This run uses the IHP SG13G2 PDK with a modified .lib file. The gates' delay, capacitance and power values were changed, so the results differ from those of the original IHP SG13G2. The other PDK files (.lef, .gds, wire RC) are unchanged.

===== src/rtl/debounce_defs.sv =====
// Shared defaults and parameter legality checks for the multi-channel debouncer.
// Board tops override the defaults here so every channel picks them up in one place.
package debounce_defs;

  localparam int DEF_N_CH        = 4;
  localparam int DEF_CNT_W       = 16;
  localparam int DEF_STABLE_CNT  = 255;
  localparam int DEF_SYNC_STAGES = 2;
  localparam bit DEF_INIT_VAL    = 1'b0;
  localparam int DEF_HOLD_W      = 24;
  localparam int DEF_HOLD_CNT    = 0;

  // True when val is representable in an unsigned field of the given width.
  function automatic bit fits_width(input longint val, input int width);
    if (width >= 63) return 1'b1;
    return (val >= 0) && (val < (longint'(1) << width));
  endfunction

  function automatic bit stable_cnt_ok(input int stable_cnt, input int cnt_w);
    return (stable_cnt >= 1) && fits_width(longint'(stable_cnt), cnt_w);
  endfunction

  function automatic bit hold_cnt_ok(input int hold_cnt, input int hold_w);
    return (hold_cnt >= 0) && fits_width(longint'(hold_cnt), hold_w);
  endfunction

  function automatic bit sync_stages_ok(input int sync_stages);
    return sync_stages >= 2;
  endfunction

endpackage


===== src/rtl/debounce_chan.sv =====
// One debouncer channel: input synchroniser, stability filter with registered
// rise/fall pulses, and a saturating long-press (hold) counter.
module debounce_chan
  import debounce_defs::*;
#(
  parameter int CNT_W       = DEF_CNT_W,
  parameter int STABLE_CNT  = DEF_STABLE_CNT,
  parameter int SYNC_STAGES = DEF_SYNC_STAGES,
  parameter bit INIT_VAL    = DEF_INIT_VAL,
  parameter int HOLD_W      = DEF_HOLD_W,
  parameter int HOLD_CNT    = DEF_HOLD_CNT
) (
  input  logic clk_i,
  input  logic rst_i,
  input  logic in_i,
  output logic out_o,
  output logic rise_o,
  output logic fall_o,
  output logic hold_o
);

  if (!stable_cnt_ok(STABLE_CNT, CNT_W)) begin : g_err_stable
    $error("debounce_chan: STABLE_CNT must be in 1..2^CNT_W-1");
  end
  if (!hold_cnt_ok(HOLD_CNT, HOLD_W)) begin : g_err_hold
    $error("debounce_chan: HOLD_CNT must be below 2^HOLD_W");
  end
  if (!sync_stages_ok(SYNC_STAGES)) begin : g_err_sync
    $error("debounce_chan: SYNC_STAGES must be at least 2");
  end

  localparam logic [CNT_W-1:0] CNT_LAST = CNT_W'(STABLE_CNT - 1);

  (* ASYNC_REG = "TRUE", keep = "true" *) logic [SYNC_STAGES-1:0] sync_q;
  logic in_s;

  always_ff @(posedge clk_i) begin
    if (rst_i) sync_q <= {SYNC_STAGES{INIT_VAL}};
    else       sync_q <= {sync_q[SYNC_STAGES-2:0], in_i};
  end

  assign in_s = sync_q[SYNC_STAGES-1];

  logic [CNT_W-1:0] cnt_q, cnt_d;
  logic             out_q, out_d;
  logic             rise_q, rise_d;
  logic             fall_q, fall_d;

  // Any sample matching OUT restarts the count, so only an unbroken run flips OUT.
  always_comb begin
    cnt_d  = '0;
    out_d  = out_q;
    rise_d = 1'b0;
    fall_d = 1'b0;
    if (in_s != out_q) begin
      if (cnt_q == CNT_LAST) begin
        out_d  = in_s;
        rise_d = in_s;
        fall_d = ~in_s;
      end else begin
        cnt_d = cnt_q + CNT_W'(1);
      end
    end
  end

  always_ff @(posedge clk_i) begin
    if (rst_i) begin
      cnt_q  <= '0;
      out_q  <= INIT_VAL;
      rise_q <= 1'b0;
      fall_q <= 1'b0;
    end else begin
      cnt_q  <= cnt_d;
      out_q  <= out_d;
      rise_q <= rise_d;
      fall_q <= fall_d;
    end
  end

  assign out_o  = out_q;
  assign rise_o = rise_q;
  assign fall_o = fall_q;

  if (HOLD_CNT == 0) begin : g_no_hold
    assign hold_o = 1'b0;
  end else begin : g_hold
    localparam logic [HOLD_W-1:0] HOLD_LAST = HOLD_W'(HOLD_CNT);

    logic [HOLD_W-1:0] hcnt_q, hcnt_d;
    logic              hold_q, hold_d;

    // Counter saturates at HOLD_LAST; HOLD is the registered compare, one cycle behind.
    always_comb begin
      hcnt_d = '0;
      hold_d = 1'b0;
      if (out_q) begin
        hcnt_d = (hcnt_q == HOLD_LAST) ? hcnt_q : hcnt_q + HOLD_W'(1);
        hold_d = (hcnt_q == HOLD_LAST);
      end
    end

    always_ff @(posedge clk_i) begin
      if (rst_i) begin
        hcnt_q <= '0;
        hold_q <= 1'b0;
      end else begin
        hcnt_q <= hcnt_d;
        hold_q <= hold_d;
      end
    end

    assign hold_o = hold_q;
  end

endmodule


===== src/rtl/debounce_multi.sv =====
// Multi-channel switch debouncer: N_CH fully independent debounce_chan instances
// sharing only the clock and synchronous reset.
module debounce_multi
  import debounce_defs::*;
#(
  parameter int N_CH        = DEF_N_CH,
  parameter int CNT_W       = DEF_CNT_W,
  parameter int STABLE_CNT  = DEF_STABLE_CNT,
  parameter int SYNC_STAGES = DEF_SYNC_STAGES,
  parameter bit INIT_VAL    = DEF_INIT_VAL,
  parameter int HOLD_W      = DEF_HOLD_W,
  parameter int HOLD_CNT    = DEF_HOLD_CNT
) (
  input  logic            CLK,
  input  logic            RST,
  input  logic [N_CH-1:0] IN,
  output logic [N_CH-1:0] OUT,
  output logic [N_CH-1:0] RISE,
  output logic [N_CH-1:0] FALL,
  output logic [N_CH-1:0] HOLD
);

  for (genvar i = 0; i < N_CH; i++) begin : g_ch
    debounce_chan #(
      .CNT_W      (CNT_W),
      .STABLE_CNT (STABLE_CNT),
      .SYNC_STAGES(SYNC_STAGES),
      .INIT_VAL   (INIT_VAL),
      .HOLD_W     (HOLD_W),
      .HOLD_CNT   (HOLD_CNT)
    ) u_chan (
      .clk_i (CLK),
      .rst_i (RST),
      .in_i  (IN[i]),
      .out_o (OUT[i]),
      .rise_o(RISE[i]),
      .fall_o(FALL[i]),
      .hold_o(HOLD[i])
    );
  end

endmodule

===== config.mk =====
export PLATFORM = ihp-sg13g2
export DESIGN_NAME = debounce_multi
export DESIGN_NICKNAME = d
export VERILOG_FILES = /design/src/rtl/debounce_defs.sv /design/src/rtl/debounce_chan.sv /design/src/rtl/debounce_multi.sv
export SDC_FILE = /design/constraint.sdc
export NUM_CORES = 1
export LEC_CHECK = 0
export BUFFER_PORTS_ARGS = -buffer_cell sg13g2_buf_2
export CORE_AREA = 20 20 146 149
export CTS_BUF_LIST = sg13g2_buf_16
export CTS_CLUSTER_DIAMETER = 30
export DETAILED_ROUTE_END_ITERATION = 8
export DIE_AREA = 0 0 166 169
export GPL_ROUTABILITY_DRIVEN = 0
export LIB_FILES = /design/modified/sg13g2_stdcell_typ_1p20V_25C.lib
export PLACE_DENSITY = 0.67
export SLEW_MARGIN = 20
export SYNTH_ARGS = -nofsm -noshare
export SYNTH_HDL_FRONTEND = slang
export SYNTH_SLANG_ARGS = --single-unit

===== constraint.sdc =====
create_clock -name CLK -period 2.8 [get_ports CLK]
set_input_delay 0.14 -clock CLK [delete_from_list [all_inputs] [get_ports CLK]]
set_output_delay 0.14 -clock CLK [all_outputs]
set_load 0.05 [all_outputs]

===== ihp-sg13g2_excerpts/config.mk =====
# Some lines of ihp-sg13g2/config.mk
# The design's config.mk overrides what is set with ?=.
export DONT_USE_CELLS += \
sg13g2_lgcp_1 \
sg13g2_sighold \
sg13g2_slgcp_1 \
sg13g2_dfrbp_2
export MIN_ROUTING_LAYER    ?= Metal2
export MAX_ROUTING_LAYER    ?= Metal5

===== ihp-sg13g2_excerpts/tech.lef =====
# Some lines of ihp-sg13g2/lef/sg13g2_tech.lef
LAYER Metal1
  TYPE ROUTING ;
  DIRECTION HORIZONTAL ;
  PITCH 0.42 ;
  WIDTH 0.16 ;
END Metal1
LAYER Metal2
  TYPE ROUTING ;
  DIRECTION VERTICAL ;
  PITCH 0.48 ;
  WIDTH 0.20 ;
END Metal2
LAYER Metal3
  TYPE ROUTING ;
  DIRECTION HORIZONTAL ;
  PITCH 0.42 ;
  WIDTH 0.20 ;
END Metal3
LAYER Metal4
  TYPE ROUTING ;
  DIRECTION VERTICAL ;
  PITCH 0.48 ;
  WIDTH 0.20 ;
END Metal4
LAYER Metal5
  TYPE ROUTING ;
  DIRECTION HORIZONTAL ;
  PITCH 0.42 ;
  WIDTH 0.20 ;
END Metal5
# Some lines of ihp-sg13g2/lef/sg13g2_stdcell.lef
SITE CoreSite
  CLASS CORE ;
  SIZE 0.48 BY 3.78 ;
END CoreSite

===== ihp-sg13g2_excerpts/setRC.tcl =====
# Some lines of ihp-sg13g2/setRC.tcl
# kohm/um and pF/um, for estimates until the routed wires are extracted.
set_layer_rc -layer Metal2 -resistance 2.53519E-03 -capacitance 1.69121E-04
set_layer_rc -layer Metal3 -resistance 1.54329E-03 -capacitance 1.82832E-04
set_layer_rc -layer Metal4 -resistance 6.31424E-04 -capacitance 1.66454E-04
set_layer_rc -layer Metal5 -resistance 6.84051E-04 -capacitance 8.57431E-05
set_wire_rc -signal -resistance 2.07259E-03 -capacitance 1.73072E-04
set_wire_rc -clock -resistance 2.48603E-03 -capacitance 1.44812E-04

===== ihp-sg13g2_excerpts/modified/cells.lib =====
/* modified .lib (not the original values) */
/* Excerpt of the modified library that the flow read. It holds, for a selection of cell families,
   the type with the most total area after synthesis (run 1). It also covers part of the worst setup
   path after synthesis (run 1). Some of that path's arcs have their delay table, with only the
   index points near the path's slews and loads. Further tables are examples, with their first few
   index points only. Everything else is left out. */
/* /design/modified/sg13g2_stdcell_typ_1p20V_25C.lib (modified) */
library (sg13g2_stdcell_typ_1p20V_25C) {
  delay_model : table_lookup;
  capacitive_load_unit (1,pf);
  leakage_power_unit : "1pW";
  time_unit : "1ns";
  voltage_unit : "1V";
  nom_voltage : 1.2;
  power_lut_template (POWER_7x7ds1) {
    variable_1 : input_transition_time;
    variable_2 : total_output_net_capacitance;
  }
  lu_table_template (TIMING_DELAY_7x7ds1) {
    variable_1 : input_net_transition;
    variable_2 : total_output_net_capacitance;
  }
  power_lut_template (passive_POWER_7x1ds1) {
    variable_1 : input_transition_time;
  }
  cell (sg13g2_a21oi_1) {
    area : 9.072;
    cell_leakage_power : 82.4234;
    pin (Y) {
      direction : "output";
      function : "!((A1*A2)+B1)";
      timing () {
        related_pin : "A1";
        timing_sense : negative_unate;
        timing_type : combinational;
        cell_rise (TIMING_DELAY_7x7ds1) {
          index_1 ("0.0186, 0.0966");
          index_2 ("0.001, 0.0234, 0.039");
          values ( \
            "0.0431574, 0.164407, 0.247237", \
            "0.066836, 0.194269, 0.277489" \
          );
        }
      }
    }
    pin (A1) {
      direction : "input";
      capacitance : 0.00210974;
      rise_capacitance : 0.00209014;
      fall_capacitance : 0.00212934;
    }
    pin (A2) {
      direction : "input";
      capacitance : 0.00213464;
      rise_capacitance : 0.00216707;
      fall_capacitance : 0.00210221;
    }
    pin (B1) {
      direction : "input";
      capacitance : 0.0020148;
      rise_capacitance : 0.00206416;
      fall_capacitance : 0.00196545;
    }
  }
  cell (sg13g2_and4_1) {
    area : 14.5152;
    cell_leakage_power : 78.9927;
    pin (X) {
      direction : "output";
      function : "(A*B*C*D)";
      timing () {
        related_pin : "A";
        timing_sense : positive_unate;
        timing_type : combinational;
        cell_rise (TIMING_DELAY_7x7ds1) {
          index_1 ("0.0186, 0.0966");
          index_2 ("0.001, 0.0234");
          values ( \
            "0.0933021, 0.161253", \
            "0.117965, 0.186479" \
          );
        }
      }
    }
    pin (A) {
      direction : "input";
      capacitance : 0.002038;
      rise_capacitance : 0.0020265;
      fall_capacitance : 0.0020495;
    }
    pin (B) {
      direction : "input";
      capacitance : 0.00214638;
      rise_capacitance : 0.00217602;
      fall_capacitance : 0.00211673;
    }
    pin (C) {
      direction : "input";
      capacitance : 0.00214242;
      rise_capacitance : 0.00218007;
      fall_capacitance : 0.00210477;
    }
    pin (D) {
      direction : "input";
      capacitance : 0.00214927;
      rise_capacitance : 0.00219504;
      fall_capacitance : 0.00210349;
    }
  }
  cell (sg13g2_buf_1) {
    area : 7.2576;
    cell_leakage_power : 82.7377;
    pin (X) {
      direction : "output";
      function : "A";
    }
    pin (A) {
      direction : "input";
      capacitance : 0.00181071;
      rise_capacitance : 0.00183418;
      fall_capacitance : 0.00178724;
    }
  }
  cell (sg13g2_buf_16) {
    area : 45.36;
    pin (X) {
      direction : "output";
      function : "A";
      timing () {
        related_pin : "A";
        timing_sense : positive_unate;
        timing_type : combinational;
        cell_rise (TIMING_DELAY_7x7ds1) {
          index_1 ("0.0186, 0.0966, 0.174");
          index_2 ("0.001, 0.3744, 0.624");
          values ( \
            "0.0733202, 0.170224, 0.227944", \
            "0.122629, 0.221097, 0.278695", \
            "0.154614, 0.255722, 0.313065" \
          );
        }
      }
    }
    pin (A) {
      direction : "input";
      capacitance : 0.0136399;
      rise_capacitance : 0.0138686;
      fall_capacitance : 0.0134112;
    }
  }
  cell (sg13g2_dfrbpq_1) {
    area : 48.9888;
    cell_leakage_power : 270.573;
    pin (Q) {
      direction : "output";
      function : "IQ";
      timing () {
        related_pin : "CLK";
        timing_sense : non_unate;
        timing_type : rising_edge;
        cell_fall (TIMING_DELAY_7x7ds1) {
          index_1 ("0.0186, 0.0966");
          index_2 ("0.001, 0.0234");
          values ( \
            "0.186685, 0.253033", \
            "0.232192, 0.298692" \
          );
        }
      }
    }
    pin (CLK) {
      direction : "input";
      capacitance : 0.00249271;
      rise_capacitance : 0.00267242;
      fall_capacitance : 0.00228306;
      internal_power () {
        rise_power (passive_POWER_7x1ds1) {
          index_1 ("0.0186, 0.0966");
          values ( \
            "0.00751182, 0.00724914" \
          );
        }
      }
    }
    pin (D) {
      direction : "input";
      capacitance : 0.00127766;
      rise_capacitance : 0.00126858;
      fall_capacitance : 0.00128675;
    }
    pin (RESET_B) {
      direction : "input";
      capacitance : 0.00457799;
      rise_capacitance : 0.00458693;
      fall_capacitance : 0.00457054;
    }
    ff (IQ,IQN) {
      clear : "RESET_B'";
      clocked_on : "CLK";
      next_state : "D";
    }
  }
  cell (sg13g2_inv_1) {
    area : 5.4432;
    cell_leakage_power : 29.6115;
    pin (Y) {
      direction : "output";
      function : "!(A)";
      timing () {
        related_pin : "A";
        timing_sense : negative_unate;
        timing_type : combinational;
        cell_rise (TIMING_DELAY_7x7ds1) {
          index_1 ("0.0186, 0.0966, 0.174");
          index_2 ("0.001, 0.0234");
          values ( \
            "0.0242663, 0.100178", \
            "0.0470034, 0.150307", \
            "0.058362, 0.190015" \
          );
        }
      }
    }
    pin (A) {
      direction : "input";
      capacitance : 0.00252336;
      rise_capacitance : 0.0025689;
      fall_capacitance : 0.00247782;
    }
  }
  cell (sg13g2_nand4_1) {
    area : 10.8864;
    cell_leakage_power : 47.6173;
    pin (Y) {
      direction : "output";
      function : "!(A*B*C*D)";
      timing () {
        related_pin : "C";
        timing_sense : negative_unate;
        timing_type : combinational;
        cell_fall (TIMING_DELAY_7x7ds1) {
          index_1 ("0.0966, 0.174");
          index_2 ("0.001, 0.0234");
          values ( \
            "0.0912108, 0.249779", \
            "0.106804, 0.272458" \
          );
        }
      }
    }
    pin (A) {
      direction : "input";
      capacitance : 0.00221069;
      rise_capacitance : 0.0022349;
      fall_capacitance : 0.00218648;
    }
    pin (B) {
      direction : "input";
      capacitance : 0.00231796;
      rise_capacitance : 0.00239237;
      fall_capacitance : 0.00224354;
    }
    pin (C) {
      direction : "input";
      capacitance : 0.00233238;
      rise_capacitance : 0.00241658;
      fall_capacitance : 0.00224818;
    }
    pin (D) {
      direction : "input";
      capacitance : 0.00230949;
      rise_capacitance : 0.00240338;
      fall_capacitance : 0.00221561;
    }
  }
  cell (sg13g2_nor2_1) {
    area : 7.2576;
    cell_leakage_power : 68.8265;
    pin (Y) {
      direction : "output";
      function : "!(A+B)";
      internal_power () {
        related_pin : "B";
        rise_power (POWER_7x7ds1) {
          index_1 ("0.0186, 0.0966, 0.174");
          index_2 ("0.001, 0.0234");
          values ( \
            "0.00122381, 0.00145271", \
            "0.0011781, 0.00131394", \
            "0.00126253, 0.00130182" \
          );
        }
      }
    }
    pin (A) {
      direction : "input";
      capacitance : 0.00297987;
      rise_capacitance : 0.00295194;
      fall_capacitance : 0.0030078;
    }
    pin (B) {
      direction : "input";
      capacitance : 0.00286068;
      rise_capacitance : 0.00293291;
      fall_capacitance : 0.00278843;
    }
  }
  cell (sg13g2_nor2_2) {
    area : 10.8864;
    pin (Y) {
      direction : "output";
      function : "!(A+B)";
      timing () {
        related_pin : "A";
        timing_sense : negative_unate;
        timing_type : combinational;
        cell_fall (TIMING_DELAY_7x7ds1) {
          index_1 ("0.0186, 0.0966");
          index_2 ("0.001, 0.0234");
          values ( \
            "0.0345214, 0.0741927", \
            "0.0713793, 0.13427" \
          );
        }
      }
    }
    pin (A) {
      direction : "input";
      capacitance : 0.00568725;
      rise_capacitance : 0.00564245;
      fall_capacitance : 0.00573206;
    }
    pin (B) {
      direction : "input";
      capacitance : 0.00549223;
      rise_capacitance : 0.0056361;
      fall_capacitance : 0.00534836;
    }
  }
  cell (sg13g2_o21ai_1) {
    area : 9.072;
    cell_leakage_power : 92.4472;
    pin (Y) {
      direction : "output";
      function : "!((A1+A2)*B1)";
      timing () {
        related_pin : "A2";
        timing_sense : negative_unate;
        timing_type : combinational;
        cell_rise (TIMING_DELAY_7x7ds1) {
          index_1 ("0.0186, 0.0966, 0.174");
          index_2 ("0.001, 0.0234, 0.039");
          values ( \
            "0.0655019, 0.242328, 0.362584", \
            "0.0984451, 0.282231, 0.402882", \
            "0.121567, 0.32121, 0.442352" \
          );
        }
      }
    }
    pin (A1) {
      direction : "input";
      capacitance : 0.0028321;
      rise_capacitance : 0.00290991;
      fall_capacitance : 0.00275429;
    }
    pin (A2) {
      direction : "input";
      capacitance : 0.0028061;
      rise_capacitance : 0.00296313;
      fall_capacitance : 0.00264907;
    }
    pin (B1) {
      direction : "input";
      capacitance : 0.00269609;
      rise_capacitance : 0.00277168;
      fall_capacitance : 0.0026205;
    }
  }
  cell (sg13g2_or3_2) {
    area : 14.5152;
    cell_leakage_power : 110.75;
    pin (X) {
      direction : "output";
      function : "(A+B+C)";
      timing () {
        related_pin : "A";
        timing_sense : positive_unate;
        timing_type : combinational;
        cell_rise (TIMING_DELAY_7x7ds1) {
          index_1 ("0.0186, 0.0966, 0.174");
          index_2 ("0.001, 0.0468, 0.078");
          values ( \
            "0.105001, 0.208858, 0.270795", \
            "0.166725, 0.271579, 0.333337", \
            "0.210949, 0.318661, 0.38024" \
          );
        }
      }
    }
    pin (A) {
      direction : "input";
      capacitance : 0.0020427;
      rise_capacitance : 0.00204924;
      fall_capacitance : 0.00203614;
    }
    pin (B) {
      direction : "input";
      capacitance : 0.00199202;
      rise_capacitance : 0.0020195;
      fall_capacitance : 0.00196453;
    }
    pin (C) {
      direction : "input";
      capacitance : 0.0018934;
      rise_capacitance : 0.00197105;
      fall_capacitance : 0.00181575;
    }
  }
  cell (sg13g2_tiehi) {
    area : 7.2576;
    cell_leakage_power : 24.3878;
    pin (L_HI) {
      direction : "output";
      function : "1";
    }
  }
  cell (sg13g2_xnor2_1) {
    area : 14.5152;
    cell_leakage_power : 138.285;
    pin (Y) {
      direction : "output";
      function : "!(A^B)";
      timing () {
        related_pin : "A";
        timing_sense : non_unate;
        timing_type : combinational;
        cell_rise (TIMING_DELAY_7x7ds1) {
          index_1 ("0.0186, 0.0966, 0.174");
          index_2 ("0.001, 0.0234, 0.039");
          values ( \
            "0.0658193, 0.225562, 0.33438", \
            "0.0991447, 0.264485, 0.373744", \
            "0.119847, 0.298104, 0.408306" \
          );
        }
      }
      internal_power () {
        related_pin : "B";
        rise_power (POWER_7x7ds1) {
          index_1 ("0.0186, 0.0966");
          index_2 ("0.001, 0.0234, 0.039");
          values ( \
            "0.00469325, 0.00467374, 0.00456727", \
            "0.00449431, 0.00458732, 0.00456472" \
          );
        }
      }
    }
    pin (A) {
      direction : "input";
      capacitance : 0.00550935;
      rise_capacitance : 0.00554188;
      fall_capacitance : 0.00547683;
    }
    pin (B) {
      direction : "input";
      capacitance : 0.00498654;
      rise_capacitance : 0.00500742;
      fall_capacitance : 0.00496567;
    }
  }
}

The following results are with the modified .lib, not the original.
---- The excerpt's cells in the synthesized netlist (run 1) ----
instances and area
  cell type         number  area (µm²)
  dfrbpq_1          84      4115.1
  xnor2_1           40      580.6
  nor2_1            58      420.9
  nand4_1           26      283.0
  buf_1             23      166.9
  and4_1            8       116.1
  nor2_2            10      108.9
  buf_16            2       90.7
  o21ai_1           10      90.7
  a21oi_1           6       54.4
  inv_1             9       49.0
  or3_2             1       14.5
  tiehi             1       7.3
  other types (15)  132     1502.3
  all cells         410     7600.5

---- Cell delays on the worst setup path before layout (run 1) ----
OpenSTA, ideal clock, no wires.
launch
  path type ............................... reg-to-reg
  launch clock arrival .................... 0.0000 ns
arcs
  cell type  arc       edge in and out  input slew (ns)  fanout  load capacitance (pF)  cell delay (ns)  arrival at the output (ns)
  dfrbpq_1   CLK to Q  rise to fall     0.0000           5       0.0179                 0.2258           0.2258
  nor4_2     A to Y    fall to rise     0.0760           1       0.0024                 0.2022           0.4279
  nand4_1    C to Y    rise to fall     0.1264           4       0.0089                 0.1539           0.5819
  o21ai_1    A2 to Y   fall to rise     0.1214           1       0.0070                 0.1562           0.7380
  buf_8      A to X    rise to rise     0.1314           7       0.0316                 0.1533           0.8914
  buf_16     A to X    rise to rise     0.0447           10      0.0564                 0.1043           0.9957
  nor2_2     A to Y    rise to fall     0.0380           1       0.0013                 0.0443           1.0399
at the end point
  data arrival time ....................... 1.0399 ns
  required time ........................... 2.6477 ns
  path slack .............................. 1.6077 ns

The following results are with the modified .lib, not the original.
==> results of run 1 <==
[synth_stat cells]
| cell type | number |
|---|---|
| nand3_1 | 21 |
| tielo | 1 |
| nor2b_1 | 12 |
| buf_16 | 2 |
| buf_8 | 5 |
| buf_2 | 8 |
| nand2_1 | 16 |
| xnor2_1 | 40 |
| buf_1 | 23 |
| nand4_1 | 26 |
| nor2_2 | 10 |
| tiehi | 1 |
| nand2b_1 | 1 |
| nand2b_2 | 1 |
| or2_1 | 1 |
| xor2_1 | 22 |
| nor2_1 | 58 |
| nor4_1 | 24 |
| or3_2 | 1 |
| nor4_2 | 7 |
| dfrbpq_1 | 84 |
| or2_2 | 1 |
| and4_1 | 8 |
| or3_1 | 1 |
| nor3_1 | 11 |
| inv_1 | 9 |
| a21oi_1 | 6 |
| o21ai_1 | 10 |
[cells by family (layout without fill, tap and decap cells)]
family	count (synthesis)	after routing	synth area share
simple gates	199	199	0.254
flops	84	84	0.541
xor+xnor	62	62	0.118
buf+inv	47	68	0.0654
compound gates	16	16	0.0191
other cells	2	88	0.00191
[through the flow]
stage	cells	util
after floorplan	496	-
after global placement	488	0.512
after detailed placement	488	0.512
after CTS	517	0.565
after global routing	517	0.565
final	517	0.565
[worst min-delay path by stage]
| stage | cells past startpoint | startpoint | slack, ps | to |
|---|---|---|---|---|
| 2_1_floorplan | 1 | IN[0] | 260 | g_ch[0].u_chan.sync_q[0] |
| 3_3_place_gp | 1 | g_ch[3].u_chan.sync_q[0] | 320 | g_ch[3].u_chan.sync_q[1] |
| 3_5_place_dp | 1 | g_ch[0].u_chan.sync_q[0] | 320 | g_ch[0].u_chan.sync_q[1] |
| 4_1_cts | 2 | RST | 60 | g_ch[3].u_chan.out_o |
| 5_1_grt | 2 | RST | 40 | g_ch[3].u_chan.out_o |
| 6_report | 2 | RST | 80 | g_ch[3].u_chan.out_o |
[routing by layer]
| metal | track usage | vias to the layer above | wire length, um |
|---|---|---|---|
| Metal1 | - | 1572 | - |
| Metal2 | 0.131 | 1172 | 5520 |
| Metal3 | 0.0725 | 15 | 4050 |
| Metal4 | 0 | 0 | 49 |
| Metal5 | 0 | - | 0 |
[registers in the layout (all words and copies together) (netlist names)]
name                flops
g_ch.u_chan.cnt_q      64
g_ch.u_chan.sync_q      8
g_ch.u_chan.fall_o      4
g_ch.u_chan.out_o       4
g_ch.u_chan.rise_o      4
[report_power, final]
group	internal, mW	switching [mW]
Clock	0.548	0.339
Combinational	0.00447	0.0273
Sequential	1.11	0.00325
[cell type report]
| class | count | share of cell area |
|---|---|---|
| inverters | 9 | 0.00553 |
| multi-input cells | 277 | 0.336 |
| flip-flops and latches | 84 | 0.464 |
| repair buffers | 30 | 0.0281 |
| clock buffers | 17 | 0.0870 |
| clock inverters | 12 | 0.00737 |
| tie cells | 88 | 0.0721 |
[worst register-to-register path, stage by stage, from the launching register on]
cell and delay [ps]:
dfrbpq_1 260, nor4_2 250, nand4_1 210, o21ai_1 180, buf_1 350, nor2_2 140
==> results.md, run 1 <==
* Die area at 28100 um^2
* Remaining DRCs at 0
* Antenna cells at 0
* First drt pass iteration count at 4
* Most frequent cells in the layout: dfrbpq_1 (84), tiehi (84), nor2_1 (58)
* Gr usage total at 0.0490
* Slew Limit Fails at 0
* Io pins at 22
* Area of all placed cells without fillers at 8860 um^2
* First-pass GRT wire length at 16000 um
* WS Path Type: reg2reg
* Buffer depth of the longest clock path at 2
* Critical-path cell list: nor4_2 > nand4_1 > o21ai_1 > buf_1 > nor2_2
* Hold WC Path Type: in2reg
* Netlist area before placement at 7600 um^2
* Cell family with most CP delay: simple AND/OR/NAND/NOR gates
* Mapped Cells at 410
* Row count at 33
* CP Data Required Time at 2900 ps
* Post-synthesis sequential area ratio at 0.541
* Worst EP arrival at 1650 ps
* Worst-skew pair later-pin latency at 270 ps
* Seq cells post-synth at 84
* Area growth, synth to finish at 16.6%
* Ranking of synthesized cells by area: dfrbpq_1 (54%), xnor2_1 (7.6%), nor2_1 (5.5%)
* Number of library cell types mapped by synthesis at 28
* Initial DRC Count at 123
* Slowest-stage cell, CP: buf_1
* CP Launch Type: flop
* Reg-to-Reg End: g_ch[3].u_chan.cnt_q[10]
* R2R depth at 5
* Die Ht at 169 um
* ANT nets after route at 0
* CP Capture Point: g_ch[3].u_chan.cnt_q[10]
* Starting Density at 0.485
* Worst setup EP type: flop
* CTS tree: done
* Well Taps at 0
* Final worst clock skew at 11.9 ps
* Max-cap violations at 0
* Layout filler cell count at 835
* CTS Root Cell: buf_16
* Leak at 220 nW
* RSZ-0062 raised after global routing: no
* Postcts setup bufs at 0
* Vias per inst at 5.34
* Setup ws final at 1250 ps
* Total Power at 2.03 mW
* Min Clock Period, post-route at 1550 ps
* Final setup violation count at 0
* Multi-input logic area at 2970 um^2
* Violated checks: fanout limit
* Core area at 15700 um^2
* Reg2reg start: g_ch[3].u_chan.cnt_q[12]
* Vias in the first global route at 2796
* DR vias at 2759
* CTS Buf Count at 17
* Worst Setup SP: g_ch[3].u_chan.cnt_q[12]
* WL final at 9630 um
* Hold slack at 82.4 ps
* Setup TNS Final at 0 ps
* Status: complete, but fails checks
* Layout cell share with drive strength beyond 1 at 0.104
* Power per Cell Area at 229 nW/um^2
* Top cell type by total area after synthesis: dfrbpq_1
* HPWL Detailed at 7090 um
* DIE WIDTH at 166 um
* Port bufs at 17
* # clock sinks at 84
* GRT overflow at 0
* Worst-path maximum fanout at 8
* Worst IR drop on VDD at 2830 uV
* Crit path buf inv count at 1
* Syn_area_per_cell at 18.5 um^2
* WL/cell at 18.6 um
* Worst slew margin at 0.857
* CTS-repair resized insts at 0
* Top achievable clock speed at 647 MHz
* # nets final at 513
* Largest net degree at the start of global routing at 17
* Max-fanout violation count at 1
* Final Hold Vio Count at 0
* Clock Pin Slew Worst Setup and Hold Paths at 30 ps
* Hold buffers post-CTS at 0
* Worst reg-to-reg setup slack at 1250 ps
* Post-synth top area share at 0.541
* Crit-path max cell delay at 350 ps
* Initial antenna violation count at 0
* Dpl cell area at 8030 um^2
* Pre-CTS setup slack at 1300 ps
* Number of synthesis warnings at 1
* Final Cycle Share at 0.552
* WP depth at 5
* Max H-tree Level at 4
* Worst Tran Pin Value at 359 ps
* FF+latch area at 4120 um^2
(Power assumes the default switching activity.)
==> inputs of run 2 (changes only) <==
--- a/config.mk
+++ b/config.mk
@@ -13,7 +13,7 @@
 export DIE_AREA = 0 0 166 169
 export GPL_ROUTABILITY_DRIVEN = 0
 export LIB_FILES = /design/modified/sg13g2_stdcell_typ_1p20V_25C.lib
-export PLACE_DENSITY = 0.67
+export PLACE_DENSITY = 0.7
 export SLEW_MARGIN = 20
 export SYNTH_ARGS = -nofsm -noshare
 export SYNTH_HDL_FRONTEND = slang
==> constraint.sdc (replaced) <==
create_clock -name CLK -period 1.3 [get_ports CLK]
set_input_delay 0.065 -clock CLK [delete_from_list [all_inputs] [get_ports CLK]]
set_output_delay 0.065 -clock CLK [all_outputs]
set_load 0.05 [all_outputs]
The following results are with the modified .lib, not the original.
==> results.md, run 2 (synthesized netlist as in run 1, its figures left out) <==
* Initial DRC Count at 211 (+72%)
* Worst setup EP type: flop
* Vias in the first global route at 3182 (+14%)
* Layout cell share with drive strength beyond 1 at 0.247 (+0.142)
* WL/cell at 19.5 um (+4.8%)
* GRT overflow at 0 (unchanged)
* Final Cycle Share at 1.01 (+0.457)
* Non-filler cells, final at 616 (+19%)
* Worst-path maximum fanout at 3 (-5)
* Top Registers: g_ch.u_chan.cnt_q (64), g_ch.u_chan.sync_q (8)
* Most frequent cells in the layout: tiehi (84), buf_1 (78), dfrbpq_1 (77)
* Starting Density at 0.485 (unchanged)
* Violated checks: fanout limit, setup timing
* Hold Path Depth at 1 (-1)
* Register name with the most flops: g_ch.u_chan.cnt_q
* RSZ-0062 raised after global routing: yes
* WL final at 12000 um (+25%)
* Port bufs at 17 (unchanged)
* Row count at 33 (unchanged)
* CTS Buf Count at 17 (unchanged)
* Worst-skew pair later-pin latency at 270 ps (about the same)
* Initial antenna violation count at 0 (unchanged)
* # clock sinks at 84 (unchanged)
* Worst Tran Pin Value at 268 ps (-90.6 ps)
* Io pins at 22 (unchanged)
* Largest net degree at the start of global routing at 17 (unchanged)
* Hold slack at 335 ps (+253 ps)
* Hold WC Path Type: reg2reg
* DP Cell Count at 550 (+13%)
* Gr usage total at 0.0567 (+0.00774)
* Final worst clock skew at 8.66 ps (-3.21 ps)
* # nets final at 612 (+19%)
* Commonest non-fill, non-tap cell in the layout: tiehi
* Well Taps at 0 (unchanged)
* Setup ws final at -12.6 ps (-1270 ps)
* Max H-tree Level at 4 (unchanged)
* Slew Limit Fails at 0 (unchanged)
* ANT nets after route at 0 (unchanged)
* Min Clock Period, post-route at 1310 ps (-234 ps)
* Buffer depth of the longest clock path at 2 (unchanged)
* Die area at 28100 um^2 (unchanged)
* First drt pass iteration count at 4 (unchanged)
* CP Launch Type: flop
* First-pass GRT wire length at 18500 um (+16%)
* Core area at 15700 um^2 (unchanged)
* CP Data Required Time at 1380 ps (-1520 ps)
* Remaining DRCs at 0 (unchanged)
* Worst slew margin at 0.893 (+0.0361)
* Top achievable clock speed at 762 MHz (+18%)
* Leak at 204 nW (-7.3%)
* Largest register FFs at 64 (unchanged)
* Status: complete, but fails checks
* Max-cap violations at 0 (unchanged)
* Final setup violation count at 2 (+2)
* DR vias at 3302 (+20%)
* R2R depth at 5 (unchanged)
* Antenna cells at 0 (unchanged)
* Die Ht at 169 um (unchanged)
* Clock Pin Slew Worst Setup and Hold Paths at 30 ps (about the same)
* Final Hold Vio Count at 0 (unchanged)
* Worst IR drop on VDD at 3740 uV (+32%)
* Worst EP arrival at 1390 ps (-260 ps)
* Vias per inst at 5.36 (+0.45%)
* Area growth, synth to finish at 34.9%
* Max-fanout violation count at 1 (unchanged)
* Power per Cell Area at 430 nW/um^2 (+88%)
* Layout filler cell count at 719 (-14%)
* WS Path Type: reg2reg
* CTS tree: done
* DIE WIDTH at 166 um (unchanged)
* HPWL Detailed at 7930 um (+12%)
* CTS Root Cell: buf_16
==> run 2: changes by cell type in the layout (fill, tap and decap cells not counted), sizes merged <==
cell         change
dlygate4sd3      +5
buf             +94
==> run 2: through the flow <==
step                cell area, um^2  power (mW)  setup WS, ps  utilization  TNS [ps]
finish                        10300        4.41         -12.6        0.654     -18.6
global route                  10300        4.56          -148        0.654     -3100
CTS                            9500        4.44         -35.3        0.606      -102
detailed placement             8500        2.49         -56.4        0.542      -247
global placement               8500        2.48          15.8        0.542         0
floorplan                      8220        2.48           108            -         0
==> run 2: area by class of cell <==
cell class	count	area [um^2]	share of cell area
Timing Repair Buffer	129	1260	0.123
Sequential cell	84	4130	0.402
Tie cell	88	639	0.0623
Clock inverter	12	65.3	0.00637
Clock buffer	17	771	0.0752
Inverter	9	49.0	0.00478
Multi-Input combinational cell	277	3350	0.326
==> run 2: per-layer routing <==
metal   part of all wire  routed length [um]  vias to the layer above  track usage
Metal3              0.38                4520                       95       0.0808
Metal2              0.57                6840                     1430        0.153
Metal5                 0                   0                        -            0
Metal4             0.055                 659                        0      0.00342
Metal1                 -                   -                     1777            -
==> run 2: worst paths after layout <==
check	start	end	slack (ps)
worst max-delay path	g_ch[0].u_chan.cnt_q[9]	g_ch[0].u_chan.fall_o	-10
worst min-delay path	g_ch[0].u_chan.sync_q[0]	g_ch[0].u_chan.sync_q[1]	340
worst max register to register	g_ch[0].u_chan.cnt_q[9]	g_ch[0].u_chan.fall_o	-10
worst min register to register	g_ch[0].u_chan.sync_q[0]	g_ch[0].u_chan.sync_q[1]	340
==> run 2: timing repair <==
item / CTS / global route
setup buffers: 2 / 30
hold buffers: 4 / 1
gates resized for setup: 16 / 89
hold endpoints to repair: 4 / 1
setup endpoints to repair: 17 / 67
pin swaps: 6 / 57
==> run 2: critical path: stages (launching register included) <==
cell	delay, ps
dfrbpq_1	240
nor4_2	270
buf_1	170
buf_1	120
nand3_1	130
nor4_2	180
==> run 2: where the power goes <==
part	internal [mW]	total [mW]	switching, mW
logic	0.0231	0.0941	0.0710
clock network	1.18	1.92	0.740
registers	2.39	2.39	0.00590
total	3.59	4.41	0.817
==> inputs of run 3 (changes only) <==
--- a/config.mk
+++ b/config.mk
@@ -6,6 +6,7 @@
 export NUM_CORES = 1
 export LEC_CHECK = 0
 export BUFFER_PORTS_ARGS = -buffer_cell sg13g2_buf_2
+export CAP_MARGIN = 20
 export CORE_AREA = 20 20 146 149
 export CTS_BUF_LIST = sg13g2_buf_16
 export CTS_CLUSTER_DIAMETER = 30
@@ -14,6 +15,7 @@
 export GPL_ROUTABILITY_DRIVEN = 0
 export LIB_FILES = /design/modified/sg13g2_stdcell_typ_1p20V_25C.lib
 export PLACE_DENSITY = 0.7
+export RECOVER_POWER = 25
 export SLEW_MARGIN = 20
 export SYNTH_ARGS = -nofsm -noshare
 export SYNTH_HDL_FRONTEND = slang
The following results are with the modified .lib, not the original.
==> results.md, run 3 (synthesized netlist as in run 1, its figures left out) <==
* Status: complete, but fails checks
* Violated checks: fanout limit, setup timing
* GRT overflow at 0 (unchanged)
* # nets final at 612 (unchanged)
* Worst slew margin at 0.878 (-0.0150)
* Top achievable clock speed at 759 MHz (-0.38%)
* Io pins at 22 (unchanged)
* Initial antenna violation count at 0 (unchanged)
* Final Cycle Share at 1.01 (+0.00381)
* CTS Root Cell: buf_16
* R2R depth at 5 (unchanged)
* WP depth at 5 (unchanged)
* Pre-CTS setup slack at -56.4 ps (unchanged)
* Area of all placed cells without fillers at 10200 um^2 (-0.12%)
* Initial DRC Count at 190 (-10%)
* Max H-tree Level at 4 (unchanged)
* FF+latch area at 4130 um^2 (unchanged)
* RSZ-0062 raised after global routing: yes
* Dpl cell area at 8500 um^2 (unchanged)
* Slowest-stage cell, CP: nor4_2
* Vias in the first global route at 3182 (unchanged)
* Remaining DRCs at 0 (unchanged)
* Largest net degree at the start of global routing at 17 (unchanged)
* WL/cell at 19.5 um (about the same)
* Max-fanout violation count at 1 (unchanged)
* DR vias at 3325 (+0.70%)
* Die Ht at 169 um (unchanged)
* First-pass GRT wire length at 18500 um (unchanged)
* Worst Tran Pin Value at 306 ps (+37.6 ps)
* Commonest non-fill, non-tap cell in the layout: buf_1
* CP Launch Type: flop
* Cell family with most CP delay: simple AND/OR/NAND/NOR gates
* Metal4 wire len at 679 um (+3.0%)
* Power per Cell Area at 430 nW/um^2 (+0.14%)
* Antenna cells at 0 (unchanged)
* Critical-path cell list: nor4_2 > buf_1 > buf_1 > nand3_1 > nor4_2
* WS Path Type: reg2reg
* Combinational Power Share at 0.021 (about the same)
* Final Hold Vio Count at 0 (unchanged)
* Slew Limit Fails at 0 (unchanged)
* Starting Density at 0.485 (unchanged)
* CTS tree: done
* Register name with the most flops: g_ch.u_chan.cnt_q
* WL final at 12000 um (about the same)
* ANT nets after route at 0 (unchanged)
* Worst EP arrival at 1390 ps (about the same)
* # clock sinks at 84 (unchanged)
* Layout cell share with drive strength beyond 1 at 0.235 (-0.0114)
* CTS Buf Count at 17 (unchanged)
* Hold WC Path Type: reg2reg
* Crit path buf inv count at 2 (unchanged)
* Hold Path Depth at 1 (unchanged)
* Hold slack at 335 ps (+0.00400 ps)
* Leak at 204 nW (-0.15%)
* Internal at 3.59 mW (about the same)
* Worst-path maximum fanout at 3 (unchanged)
* Most frequent cells in the layout: buf_1 (85), tiehi (84), dfrbpq_1 (77)
* HPWL Detailed at 7930 um (unchanged)
* WL Metal2 at 6850 um (about the same)
* Sw power at 0.817 mW (about the same)
* DIE WIDTH at 166 um (unchanged)
* Well Taps at 0 (unchanged)
* Multi-input logic area at 3350 um^2 (unchanged)
* Gr usage total at 0.0567 (unchanged)
* Worst setup EP type: flop
* Clk pwr share at 0.436 (about the same)
* First drt pass iteration count at 4 (unchanged)
* Die area at 28100 um^2 (unchanged)
* Crit-path max cell delay at 270 ps (about the same)
* Buffer depth of the longest clock path at 2 (unchanged)
* Clock Pin Slew Worst Setup and Hold Paths at 30 ps (about the same)
* Max-cap violations at 0 (unchanged)
* Top Registers: g_ch.u_chan.cnt_q (64), g_ch.u_chan.sync_q (8)
* Setup ws final at -17.5 ps (-4.96 ps)
* Largest register FFs at 64 (unchanged)
* CP Data Required Time at 1380 ps (about the same)
* Final worst clock skew at 8.07 ps (-0.588 ps)
* Vias per inst at 5.40 (+0.70%)
* Port bufs at 17 (unchanged)
* Sw Share at 0.185 (about the same)
* Worst IR drop on VDD at 3740 uV (about the same)
* Final setup violation count at 6 (+4)
* DR WL Metal3 at 4500 um (-0.51%)
* Layout filler cell count at 722 (+0.42%)
* Worst-skew pair later-pin latency at 270 ps (about the same)
* Row count at 33 (unchanged)
* Area growth, synth to finish at 34.8%
* Core area at 15700 um^2 (unchanged)
* Flop pwr share at 0.543 (about the same)
* Min Clock Period, post-route at 1320 ps (+4.96 ps)
[run 3: cell count changes in the layout (fill, tap and decap cells not counted)]
cell	change
buf_1	+7
buf_2	-7
[run 3: through the flow]
step,setup TNS [ps],cells,total power [mW],util
after floorplan,0,496,2.48,-
after global placement,0,550,2.48,0.542
after detailed placement,-247,550,2.49,0.542
after CTS,-102,585,4.44,0.606
after global routing,-3100,616,4.56,0.653
final,-32.5,616,4.41,0.653
[run 3: what timing repair did]
item	4_1_cts	5_1_grt
resized for setup	16	89
setup endpoints to repair	17	67
endpoints found under the hold margin	4	1
pin swaps	6	57
setup buffers	2	30
hold buffers	4	1
[run 3: final cells by class]
| type | instances | area share |
|---|---|---|
| flip-flops and latches | 84 | 0.403 |
| multi-input cells | 277 | 0.327 |
| repair buffers | 129 | 0.122 |
| clock buffers | 17 | 0.0753 |
| tie cells | 88 | 0.0623 |
| clock inverters | 12 | 0.00638 |
| inverters | 9 | 0.00478 |
[run 3: power by group through the flow]
stage	combinational [mW]	sequential (mW)	clock [mW]
after floorplan	0.0630	2.42	0
after global placement	0.0686	2.42	0
after detailed placement	0.0694	2.42	0
after CTS	0.0754	2.39	1.98
after global routing	0.107	2.39	2.06
final	0.0940	2.39	1.92
[run 3: per-layer routing]
layer	vias up	part of all wire	global-route usage
Metal2	1443	0.57	0.153
Metal5	-	0	0
Metal3	108	0.37	0.0808
Metal4	0	0.056	0.00342
Metal1	1774	-	-
[run 3: path summary, 6_finish.rpt]
check | slack, ps | from | endpoint
setup / recovery | -20 | g_ch[0].u_chan.cnt_q[9] | g_ch[0].u_chan.fall_o
hold / removal | 340 | g_ch[0].u_chan.sync_q[0] | g_ch[0].u_chan.sync_q[1]
setup reg to reg | -20 | g_ch[0].u_chan.cnt_q[9] | g_ch[0].u_chan.fall_o
hold reg to reg | 340 | g_ch[0].u_chan.sync_q[0] | g_ch[0].u_chan.sync_q[1]
